`config.mk`:
```
export PLATFORM = asap7
export DESIGN_NAME = exampif_req_packer
export DESIGN_NICKNAME = d
export VERILOG_FILES = /design/src/rtl/exampif_req_packer.sv
export SDC_FILE = /design/constraint.sdc
export NUM_CORES = 1
export LEC_CHECK = 0
export ABC_CLOCK_PERIOD_IN_PS = 470
export BUFFER_PORTS_ARGS = -buffer_cell BUFx3_ASAP7_75t_R
export CAP_MARGIN = 25
export CORE_ASPECT_RATIO = 1.25
export CORE_MARGIN = 1
export CORE_UTILIZATION = 35
export CORNER = BC
export DETAILED_ROUTE_END_ITERATION = 12
export GPL_TIMING_DRIVEN = 1
export SYNTH_ARGS = -nofsm -noshare
export SYNTH_HDL_FRONTEND = slang
export SYNTH_SLANG_ARGS = --single-unit
```
`constraint.sdc`:
```
# times in ps, capacitances in fF
create_clock -name clk -period 470 [get_ports clk]
set_clock_uncertainty 15 [all_clocks]
set_input_delay 47 -clock clk [delete_from_list [all_inputs] [get_ports clk]]
set_output_delay 47 -clock clk [all_outputs]
set_load 0.5 [all_outputs]
```
`src/rtl/exampif_req_packer.sv`:
```
// Packs the ExampIf request byte stream into words and queues them behind a valid/ready port.
// Optional idle flush of partial words is enabled by defining EXAMPIF_PACK_FLUSH_EN.
module exampif_req_packer #(
   parameter int BYTES_PER_WORD = 4,
   parameter int FIFO_DEPTH     = 8,
   parameter int FLUSH_CYCLES   = 16
) (
   input  logic                                clk,
   input  logic                                rst_n,
   input  logic                                req_val,
   input  logic [7:0]                          req_dat,
   output logic                                out_val,
   input  logic                                out_rdy,
   output logic [8*BYTES_PER_WORD-1:0]         out_dat,
   output logic [$clog2(BYTES_PER_WORD):0]     out_nbytes,
   output logic [$clog2(FIFO_DEPTH):0]         fifo_level,
   output logic                                ovfl,
   input  logic                                ovfl_clr
);

   localparam int WW  = 8 * BYTES_PER_WORD;
   localparam int NBW = $clog2(BYTES_PER_WORD) + 1;
   localparam int AW  = $clog2(FIFO_DEPTH);
   localparam logic [AW:0]    PTR_ONE = (AW + 1)'(1);
   localparam logic [AW:0]    DEPTH_L = (AW + 1)'(FIFO_DEPTH);
   localparam logic [NBW-1:0] NB_FULL = NBW'(BYTES_PER_WORD);
   localparam logic [NBW-1:0] CNT_LAST = NBW'(BYTES_PER_WORD - 1);

   logic [WW-1:0]  asm_q, asm_d, asm_ins;
   logic [NBW-1:0] cnt_q, cnt_d;
   logic           push;
   logic [WW-1:0]  push_dat;
   logic [NBW-1:0] push_nb;

   logic [WW-1:0]  mem_q [FIFO_DEPTH];
   logic [NBW-1:0] nb_q  [FIFO_DEPTH];
   logic [AW:0]    wptr_q, rptr_q, level;
   logic [WW-1:0]  hold_dat_q;
   logic [NBW-1:0] hold_nb_q;
   logic           ovfl_q;
   logic           empty, full, pop, wr_en, ovfl_set;

   assign level    = wptr_q - rptr_q;
   assign empty    = (level == '0);
   assign full     = (level == DEPTH_L);
   assign pop      = !empty && out_rdy;
   assign wr_en    = push && (!full || pop);
   assign ovfl_set = push && full && !pop;

   always_comb begin
      asm_ins = asm_q;
      for (int i = 0; i < BYTES_PER_WORD; i++) begin
         if (cnt_q == NBW'(i)) asm_ins[8*i +: 8] = req_dat;
      end
   end

`ifdef EXAMPIF_PACK_FLUSH_EN
   localparam int TW = $clog2(FLUSH_CYCLES + 1);
   logic [TW-1:0] timer_q, timer_d;
   logic          flush;

   // The expiry cycle is the FLUSH_CYCLES-th consecutive idle cycle; a byte on it wins.
   always_comb begin
      timer_d = timer_q;
      flush   = 1'b0;
      if (req_val || cnt_q == '0) begin
         timer_d = '0;
      end else if (timer_q == TW'(FLUSH_CYCLES - 1)) begin
         timer_d = '0;
         flush   = 1'b1;
      end else begin
         timer_d = timer_q + TW'(1);
      end
   end

   always_ff @(posedge clk or negedge rst_n) begin
      if (!rst_n) timer_q <= '0;
      else        timer_q <= timer_d;
   end
`endif

   // Unused lanes above cnt are always zero because the assembly register clears on every push.
   always_comb begin
      push     = 1'b0;
      push_dat = asm_ins;
      push_nb  = NB_FULL;
      cnt_d    = cnt_q;
      asm_d    = asm_q;
      if (req_val) begin
         if (cnt_q == CNT_LAST) begin
            push  = 1'b1;
            cnt_d = '0;
            asm_d = '0;
         end else begin
            cnt_d = cnt_q + NBW'(1);
            asm_d = asm_ins;
         end
      end
`ifdef EXAMPIF_PACK_FLUSH_EN
      else if (flush) begin
         push     = 1'b1;
         push_dat = asm_q;
         push_nb  = cnt_q;
         cnt_d    = '0;
         asm_d    = '0;
      end
`endif
   end

   always_ff @(posedge clk or negedge rst_n) begin
      if (!rst_n) begin
         asm_q      <= '0;
         cnt_q      <= '0;
         wptr_q     <= '0;
         rptr_q     <= '0;
         hold_dat_q <= '0;
         hold_nb_q  <= '0;
         ovfl_q     <= 1'b0;
         for (int i = 0; i < FIFO_DEPTH; i++) begin
            mem_q[i] <= '0;
            nb_q[i]  <= '0;
         end
      end else begin
         asm_q <= asm_d;
         cnt_q <= cnt_d;
         if (wr_en) begin
            mem_q[wptr_q[AW-1:0]] <= push_dat;
            nb_q[wptr_q[AW-1:0]]  <= push_nb;
            wptr_q                <= wptr_q + PTR_ONE;
         end
         // The popped head is captured so outputs keep their last value once the FIFO empties.
         if (pop) begin
            hold_dat_q <= mem_q[rptr_q[AW-1:0]];
            hold_nb_q  <= nb_q[rptr_q[AW-1:0]];
            rptr_q     <= rptr_q + PTR_ONE;
         end
         if (ovfl_set)      ovfl_q <= 1'b1;
         else if (ovfl_clr) ovfl_q <= 1'b0;
      end
   end

   assign out_val    = !empty;
   assign out_dat    = empty ? hold_dat_q : mem_q[rptr_q[AW-1:0]];
   assign out_nbytes = empty ? hold_nb_q  : nb_q[rptr_q[AW-1:0]];
   assign fifo_level = level;
   assign ovfl       = ovfl_q;

endmodule

```
==> reports/metrics.csv, run 1 <==
metric,value,unit
grt_max_degree,122,
dp_slack,46.0,ps
hold_path_class,in2reg,
cp-end-kind,primary output,
clockBufferDepth,3,
holdWs,0.707,ps
dpl.hpwl,3790,µm
synth.distinct_cells,31,
port_buffers,53,
ant_nets,0,
h-tree-depth,1,
grt_pass1_wl,9340,µm
maxSlewViolCount,47,
multi_input_comb_area,115,µm²
internal-power,4.10,mW
path_class,reg2out,
power,6.60,mW
gr-usage-all-layers,8.23,%
routed_via_density,7.53,
core,763,µm²
fin_cells,2411,
ys_top_cells_by_area,"DFFASRHQNx1, NAND2x1, OA21x2, OA211x2, AO21x1",
place_congestion,0.565,
grt_setup_unrepaired,no,
grt_overflow_total,0,
ff2ff_path_depth,8,
postLayoutCellArea,298,µm²
status,"finished, violations left",
worstMarginPinSlew,376,ps
fin_ws,12.0,ps
drive_above_1_share,25.1,%
cp_data_required_time,408,ps
area_growth,10.6,%
cp-start-kind,flip-flop,
root_buffer,BUFx8,
drc_errors,0,
yosysWarnings,1,
dr.pass1.iters,4,
clk_pin_slew,23,ps
ff_latch_area,136,µm²
r2r_slack,44,ps
dp.cells,2369,
fillers,3601,
io_pins,54,
r2r-start,wptr_q[1]$_DFFE_PN0P_,
hold_viol,0,
fin_crit,458,ps
cap_violations,0,
rows,114,
violations,max-slew violations,
sw_frac_of_total,37.9,%
drt_iter0_drc,371,
insertion_delay,70,ps
die_w,26.8,µm
wirelength,6160,µm
ir_drop,9.90,mV
diodes,0,
hold_start,ovfl_clr,
synth_top_area_share,50.5,%
vias,18100,
cts_num_sinks,359,
power_leakage,142,nW
ys_seq_area_share,50.5,%
fp.dieH,33.0,µm
p_comb_share,52.6,%
crit_arrival,396,ps
dieArea,886,µm²
reg2reg_to,mem_q[79]$_DFFE_PN0P_,
crit_path_end,out_dat[17],
cts_buffers,19,
grt_pass1_vias,16200,
critPathLaunch,rptr_q[1]$_DFFE_PN0P_,
place_area,290,µm²
start_util,35.3,%
powerDensity,22100,mW/mm²
syn_inst,1836,
wl_per_cell,2.55,µm
synth_area,270,µm²
p_clk_share,12.4,%
syn_area_per_cell,0.147,µm²
tritoncts,built,
finalSetupTns,0,ps
clock.fmax,2.18,GHz
crit_fanout,117,
pwr-share-seq,35.0,%
yosysTopAreaCell,DFFASRHQNx1,
num-nets-final,2187,
layout_worst_path_cycle_share,97.4,%
final_core_util,39.1,%
ys_seq_elements,359,
slew_headroom,-17.6,%
finalSetupViolations,0,
p_sw,2.50,mW
==> state kept, by name, indices dropped and copies added, names as in the netlist <==
signal,flops
mem_q,256
asm_q,32
hold_nb_q,3
ovfl,1
cnt_q,3
nb_q,24
wptr_q,4
hold_dat_q,32
rptr_q,4
==> critical path: stages, from the launching register on <==
cell and delay (ps):
DFFASRHQNx1 51, INVx3 12, BUFx6f 25, OA211x2 63, OR4x1 32, AO21x1 18, BUFx3 13
==> Yosys cell counts <==
master	n
DFFASRHQNx1	359
NAND2x1	276
OA21x2	231
AO21x1	175
INVx1	170
OA211x2	140
BUFx2	131
NOR2x1	119
AOI21x1	44
OR4x1	36
AND3x1	31
OAI21x1	25
AND2x2	18
AO22x1	15
OR3x1	11
OAI22x1	9
XNOR2x2	9
BUFx3	8
AO211x2	4
BUFx4f	4
OR2x2	4
NAND2x2	3
XOR2x2	3
BUFx6f	2
FAx1	2
NAND3x1	2
AO32x1	1
AOI211x1	1
NOR3x2	1
OR5x1	1
TIEHIx1	1
==> power groups by stage <==
stage | clock network, mW | logic (mW) | registers (mW)
2_1_floorplan | 0 | 2.82 | 2.29
3_3_place_gp | 0 | 3.42 | 2.33
3_5_place_dp | 0 | 3.45 | 2.34
4_1_cts | 0.825 | 3.47 | 2.31
5_1_grt | 0.854 | 3.64 | 2.34
6_report | 0.816 | 3.47 | 2.31
==> worst min path at each step <==
stage | end | slack, ps | cells after the start
3_3_place_gp | nb_q[19]$_DFFE_PN0P_ | 22 | 1
6_report | ovfl$_DFFE_PN0P_ | 0.7 | 5
2_1_floorplan | asm_q[0]$_DFFE_PN0P_ | 15 | 0
5_1_grt | ovfl$_DFFE_PN0P_ | 1 | 5
4_1_cts | mem_q[235]$_DFFE_PN0P_ | 0.9 | 3
3_5_place_dp | nb_q[2]$_DFFE_PN0P_ | 22 | 1
==> area by class of cell <==
class	instances	share of cell area (%)
inverters	170	2.50
tie cells	359	5.26
repair buffers	102	3.34
flip-flops and latches	359	45.6
clock buffers	31	2.42
clock inverters	1	0.0293
multi-input cells	1161	38.6
well taps	228	2.23
==> logic make-up (layout without fill, tap and decap cells) <==
logic type / after synthesis / after routing / share of synthesized area (%)
adders and majority gates: 2 / 2 / 0.151
other: 1 / 359 / 0.0162
xor gates and xnor gates: 12 / 12 / 0.714
DFF: 359 / 359 / 50.5
AOI/OAI and AO/OA: 645 / 645 / 25.1
and+or+nand+nor: 502 / 502 / 16.7
buffers and inverters: 315 / 304 / 6.84
==> per-layer routing <==
| layer | routed length (µm) | vias up | GRT usage (%) |
|---|---|---|---|
| M7 | 0 | - | 0 |
| M6 | 0 | 0 | 0 |
| M5 | 100 | 0 | 1.16 |
| M4 | 486 | 76 | 1.03 |
| M3 | 3250 | 944 | 18.3 |
| M2 | 2320 | 10700 | 19.3 |
| M1 | - | 6445 | - |
==> timing repair <==
action	CTS	global route
endpoints found under the setup margin	22	12
endpoints found under the hold margin	102	13
setup buffers	1	0
resized for setup	2	2
hold buffers	7	1
pin swaps	0	2
==> cell usage in the layout, fill, tap and decap left out, types with 2 or more instances in the layout <==
cell type / Yosys / final
BUFx16f: 0 / 17
AOI21x1: 44 / 44
XOR2x2: 3 / 3
OAI21x1: 25 / 25
OA21x2: 231 / 231
XNOR2x2: 9 / 9
BUFx3: 8 / 77
TIEHIx1: 1 / 359
OA211x2: 140 / 140
OAI22x1: 9 / 9
NAND2x2: 3 / 3
OR2x2: 4 / 3
NOR2x1: 119 / 119
AND2x2: 18 / 18
AO21x1: 175 / 174
DFFASRHQNx1: 359 / 359
INVx1: 170 / 169
AND3x1: 31 / 31
OR4x1: 36 / 36
OR3x1: 11 / 11
AO211x2: 4 / 4
BUFx12: 0 / 3
FAx1: 2 / 2
BUFx6f: 2 / 14
BUFx8: 0 / 6
NAND2x1: 276 / 276
AO22x1: 15 / 15
NAND3x1: 2 / 2
BUFx2: 131 / 15
Note: power is estimated with default switching activity, not from simulation.
==> run 2: changes to the inputs <==
- ABC_AREA: unset -> 1
- CORE_UTILIZATION: 35 -> 30
==> run 2 against run 1 <==
The run now ends clean. Via count rose by 18%. Flip-flop and latch count stayed put. Area after synthesis is 22% higher. Clock power rose by 4.2%. Sequential share of layout area shrank 7.7 points. Sequential power down 21%. Setup slack better by 13 ps. Routed wire length up 29%. Synthesized cell count rose by 27%. Final cell count is 24% higher. Fmax up 2.8%. Critical path depth up 6.
==> reports/metrics.csv, run 2 <==
metric,value,unit
status,"finished, final reports clean",
place_congestion,0.549,
ir_drop,7.85,mV
insertion_delay,71,ps
worstMarginPinSlew,238,ps
die_w,31.6,µm
syn_area_per_cell,0.141,µm²
synth.distinct_cells,27,
finalSetupViolations,0,
io_pins,54,
hold_viol,0,
hold_path_class,in2reg,
largest_register_ffs,256,
ys_top_cells_by_area,"DFFASRHQNx1, OAI21x1, NAND3x1, NAND2x1, INVx1",
fin_crit,445,ps
drive_above_1_share,10.2,%
ff2ff_path_depth,11,
netlist_top_cells_count,"DFFASRHQNx1, OAI21x1, INVx1, NAND2x1, NAND3x1",
cts_buffers,19,
holdPathStages,4,
dr.pass1.iters,4,
fillers,5136,
top_regs,"mem_q: 256 flops, asm_q: 32 flops, hold_dat_q: 32 flops",
port_buffers,53,
power,6.72,mW
grt_pass1_wl,11800,µm
grt_setup_unrepaired,no,
power_leakage,162,nW
synth_top_area_share,41.3,%
clk_pin_slew,15,ps
wirelength,7960,µm
grt_max_degree,82,
ys_seq_elements,359,
dpl.hpwl,4670,µm
final_cell_mix,"OAI21x1, DFFASRHQNx1, TIEHIx1",
dp.cells,2931,
grt_pass1_vias,19000,
crit_fanout,12,
clock.fmax,2.25,GHz
vias,21400,
maxSlewViolCount,0,
rows,136,
core,0.00109,mm²
num-nets-final,2640,
crit_arrival,383,ps
clockBufferDepth,3,
fp.dieH,39.0,µm
yosysTopAreaCell,DFFASRHQNx1,
top_register,mem_q,
area_growth,9.15,%
tritoncts,built,
wl_per_cell,2.67,µm
path_class,reg2out,
drt_iter0_drc,295,
finalSetupTns,0,ps
fin_cells,2978,
cap_violations,0,
hold_end,cnt_q[0]$_DFFE_PN0P_,
synth-main-ff-cell,DFFASRHQNx1,
cts_num_sinks,359,
syn_inst,2338,
cp_data_required_time,408,ps
r2r_slack,78,ps
ant_nets,0,
diodes,0,
slew_headroom,25.5,%
cp-end-kind,primary output,
routed_via_density,7.20,
powerDensity,18700,mW/mm²
synth_area,329,µm²
hold_start,req_val,
cp-start-kind,flip-flop,
ys_seq_area_share,41.3,%
h-tree-depth,1,
root_buffer,BUFx8,
gr-usage-all-layers,7.69,%
start_util,30.3,%
yosysWarnings,1,
layout_worst_path_cycle_share,94.8,%
dieArea,0.00124,mm²
r2r-start,wptr_q[1]$_DFFE_PN0P_,
grt_overflow_total,0,
drc_errors,0,
synthArstFlopShare,100,%
reg2reg_to,mem_q[193]$_DFFE_PN0P_,
run 2: area by class of cell:
cell class | count | area, µm² | share of cell area [%]
clock buffers | 29 | 7.12 | 1.98
clock inverters | 4 | 0.642 | 0.178
inverters | 343 | 15.2 | 4.23
multi-input cells | 1415 | 161 | 44.9
flip-flops and latches | 359 | 136 | 37.9
well taps | 341 | 9.94 | 2.77
tie cells | 359 | 15.7 | 4.37
repair buffers | 128 | 13.3 | 3.69
run 2: cells by family (layout without fill, tap and decap cells):
family	Yosys count	count (layout)	synth area share (%)
other	1	359	0.0133
DFF	359	359	41.3
AOI/OAI and AO/OA	710	710	24.2
adders and majority gates	2	2	0.124
buffers and inverters	563	504	9.65
xor gates and xnor gates	11	11	0.540
and+or+nand+nor	692	692	24.1
run 2: where the power goes:
group	switching, mW	internal [mW]
logic	2.68	1.35
clock network	0.423	0.427
registers	0.261	1.57
run 2: worst max-delay path by stage:
stage / from / to / slack [ps] / depth (start not counted)
after floorplan: rptr_q[1]$_DFFE_PN0P_ / out_dat[27] / 97 / 14
after global placement: wptr_q[0]$_DFFE_PN0P_ / out_dat[3] / 57 / 14
after detailed placement: wptr_q[0]$_DFFE_PN0P_ / out_dat[10] / 54 / 14
after CTS: wptr_q[1]$_DFFE_PN0P_ / out_dat[25] / 24 / 12
after global routing: wptr_q[0]$_DFFE_PN0P_ / out_dat[23] / 10 / 14
final: wptr_q[1]$_DFFE_PN0P_ / out_dat[25] / 25 / 12
run 2: worst max-delay path, cell delays in order (launching register included):
cell	delay, ps
DFFASRHQNx1	72
FAx1	21
INVx1	14
FAx1	42
BUFx3	19
AOI21x1	8
NAND3x1	21
INVx2	13
NAND2x2	21
BUFx3	30
NOR2x1	14
AOI21x1	11
BUFx3	13
run 2: repair_timing:
action | CTS | global route
hold buffers | 11 | 0
hold endpoints to repair | 103 | 0
setup endpoints to repair | 32 | 0
setup buffers | 3 | 0
resized for setup | 1 | 0
run 2: per-layer routing:
| metal | routed length [µm] | GRT usage [%] |
|---|---|---|
| M4 | 557 | 0.864 |
| M5 | 123 | 1.05 |
| M7 | 0 | 0 |
| M2 | 2980 | 17.6 |
| M3 | 4300 | 17.5 |
| M6 | 0 | 0 |
run 2: stage by stage:
step           worst slack (ps)  area [µm²]  utilization [%]  hold slack (ps)
2_1_floorplan              96.7         345                -             15.1
3_3_place_gp               57.5         351             32.3             21.9
3_5_place_dp               54.3         351             32.3             22.0
4_1_cts                    24.2         359             33.1            0.151
5_1_grt                    9.58         359             33.1            0.226
6_report                   24.6         359             33.1             3.29
==> run 3: changes to the inputs <==
- GPL_TIMING_DRIVEN: 1 -> 0
- SETUP_SLACK_MARGIN: unset -> 30.0
==> run 3 against run 2 <==
Register-to-register slack about the same. Die area unchanged. Non-clock buffer count increased by 184. Fmax increased by 1.6%. Setup slack improved by 7.1 ps. First-iteration DRC count increased by 23%. Utilization increased by 1.4 points. Critical path type unchanged. Critical endpoint is now out_dat[24].
==> reports/metrics.csv, run 3 (same netlist as run 2, synthesis figures left out) <==
metric,value,unit
postLayoutCellArea,374,µm²
crit_fanout,5,
hold_viol,0,
drt_iter0_drc,363,
wl_per_cell,2.82,µm
top_regs,"mem_q: 256 flops, asm_q: 32 flops, hold_dat_q: 32 flops",
power_leakage,173,nW
p_sw,3.59,mW
fp.dieH,39.0,µm
cap_violations,0,
clockBufferDepth,3,
place_area,361,µm²
dr.pass1.iters,4,
finalSetupViolations,0,
core,0.00109,mm²
final_core_util,34.5,%
io_pins,54,
holdPathStages,5,
gr-usage-all-layers,8.65,%
r2r-start,rptr_q[1]$_DFFE_PN0P_,
holdWs,5.22,ps
tritoncts,built,
grt_setup_unrepaired,yes,
num-nets-final,2827,
slew_headroom,4.74,%
worstMarginPinSlew,305,ps
r2r_slack,78,ps
ir_drop,5.37,mV
fin_ws,31.8,ps
p_clk_share,12.6,%
insertion_delay,71,ps
path_class,reg2out,
root_buffer,BUFx8,
port_buffers,53,
grt_overflow_total,0,
fin_cells,3167,
cp-start-kind,flip-flop,
fin_crit,438,ps
ff2ff_path_depth,18,
h-tree-depth,1,
sw_frac_of_total,49.9,%
crit_arrival,376,ps
p_comb_share,62.0,%
powerDensity,19200,mW/mm²
vias,22500,
grt_pass1_wl,12900,µm
critPathLaunch,rptr_q[1]$_DFFE_PN0P_,
ant_nets,0,
area_growth,13.7,%
grt_pass1_vias,20000,
clock.fmax,2.28,GHz
status,"finished, final reports clean",
dp_slack,-7.66,ps
rows,136,
pwr-share-seq,25.5,%
hold_path_class,in2reg,
reg2reg_to,mem_q[135]$_DFFE_PN0P_,
cp_data_required_time,408,ps
hold_end,ovfl$_DFFE_PN0P_,
drive_above_1_share,16.3,%
cp-end-kind,primary output,
power,7.19,mW
internal-power,3.60,mW
maxSlewViolCount,0,
grt_max_degree,101,
cts_num_sinks,359,
largest_register_ffs,256,
wirelength,8940,µm
routed_via_density,7.12,
diodes,0,
place_congestion,0.610,
finalSetupTns,0,ps
cts_buffers,20,
layout_worst_path_cycle_share,93.2,%
die_w,31.6,µm
dieArea,0.00124,mm²
dp.cells,3093,
final_cell_mix,"OAI21x1, DFFASRHQNx1, TIEHIx1",
top_register,mem_q,
clk_pin_slew,17,ps
hold_start,ovfl_clr,
start_util,30.3,%
drc_errors,0,
dpl.hpwl,6790,µm
==> run 3: timing repair <==
item                                    in CTS  in global routing
hold buffers                                14                  1
endpoints found under the setup margin     263                 36
pin swaps                                    4                  4
hold endpoints to repair                   107                  1
setup buffers                               15                  2
cloned                                       6                  0
==> run 3: power groups by stage <==
stage	clock network (mW)	registers (mW)	logic (mW)
5_1_grt	0.942	1.85	4.63
3_3_place_gp	0	1.86	4.26
4_1_cts	0.911	1.83	4.44
6_report	0.903	1.83	4.46
3_5_place_dp	0	1.86	4.28
2_1_floorplan	0	1.82	3.36
==> run 3: per-layer routing <==
layer	vias up	GRT usage (%)	share of wire, %	routed length [µm]
M7	-	0	0	0
M6	2	0	0.034	3
M5	4	1.11	1.4	128
M4	96	1.18	7.1	639
M3	1049	19.8	55	4910
M2	13300	19.5	36	3260
M1	8101	-	-	-
==> run 3: critical path: stages (launching register included) <==
cell	delay, ps
DFFASRHQNx1	43
BUFx6f	17
INVx6	6
BUFx6f	12
BUFx12f	12
FAx1	14
INVx1	13
FAx1	40
BUFx3	19
AOI21x1	8
NAND3x1	19
INVx3	14
NAND2x2	22
BUFx6f	20
NOR2x1	11
AOI21x1	10
BUFx3	14
==> run 3: worst max-delay path by stage <==
stage | endpoint | slack [ps] | cells after the start
6_report | out_dat[24] | 32 | 16
5_1_grt | out_dat[24] | 18 | 16
4_1_cts | out_dat[7] | 29 | 15
3_5_place_dp | out_dat[7] | -8 | 15
3_3_place_gp | out_dat[7] | -7 | 15
2_1_floorplan | out_dat[27] | 97 | 14
==> run 3: cell type report <==
cell class / count / area (µm²)
plain buffers: 220 / 18.0
clock buffers: 30 / 7.84
well taps: 341 / 9.94
repair buffers: 92 / 8.73
fillers: 5205 / 712
clock inverters: 6 / 0.525
tie cells: 359 / 15.7
multi-input cells: 1417 / 162
flip-flops and latches: 359 / 136
inverters: 343 / 15.2
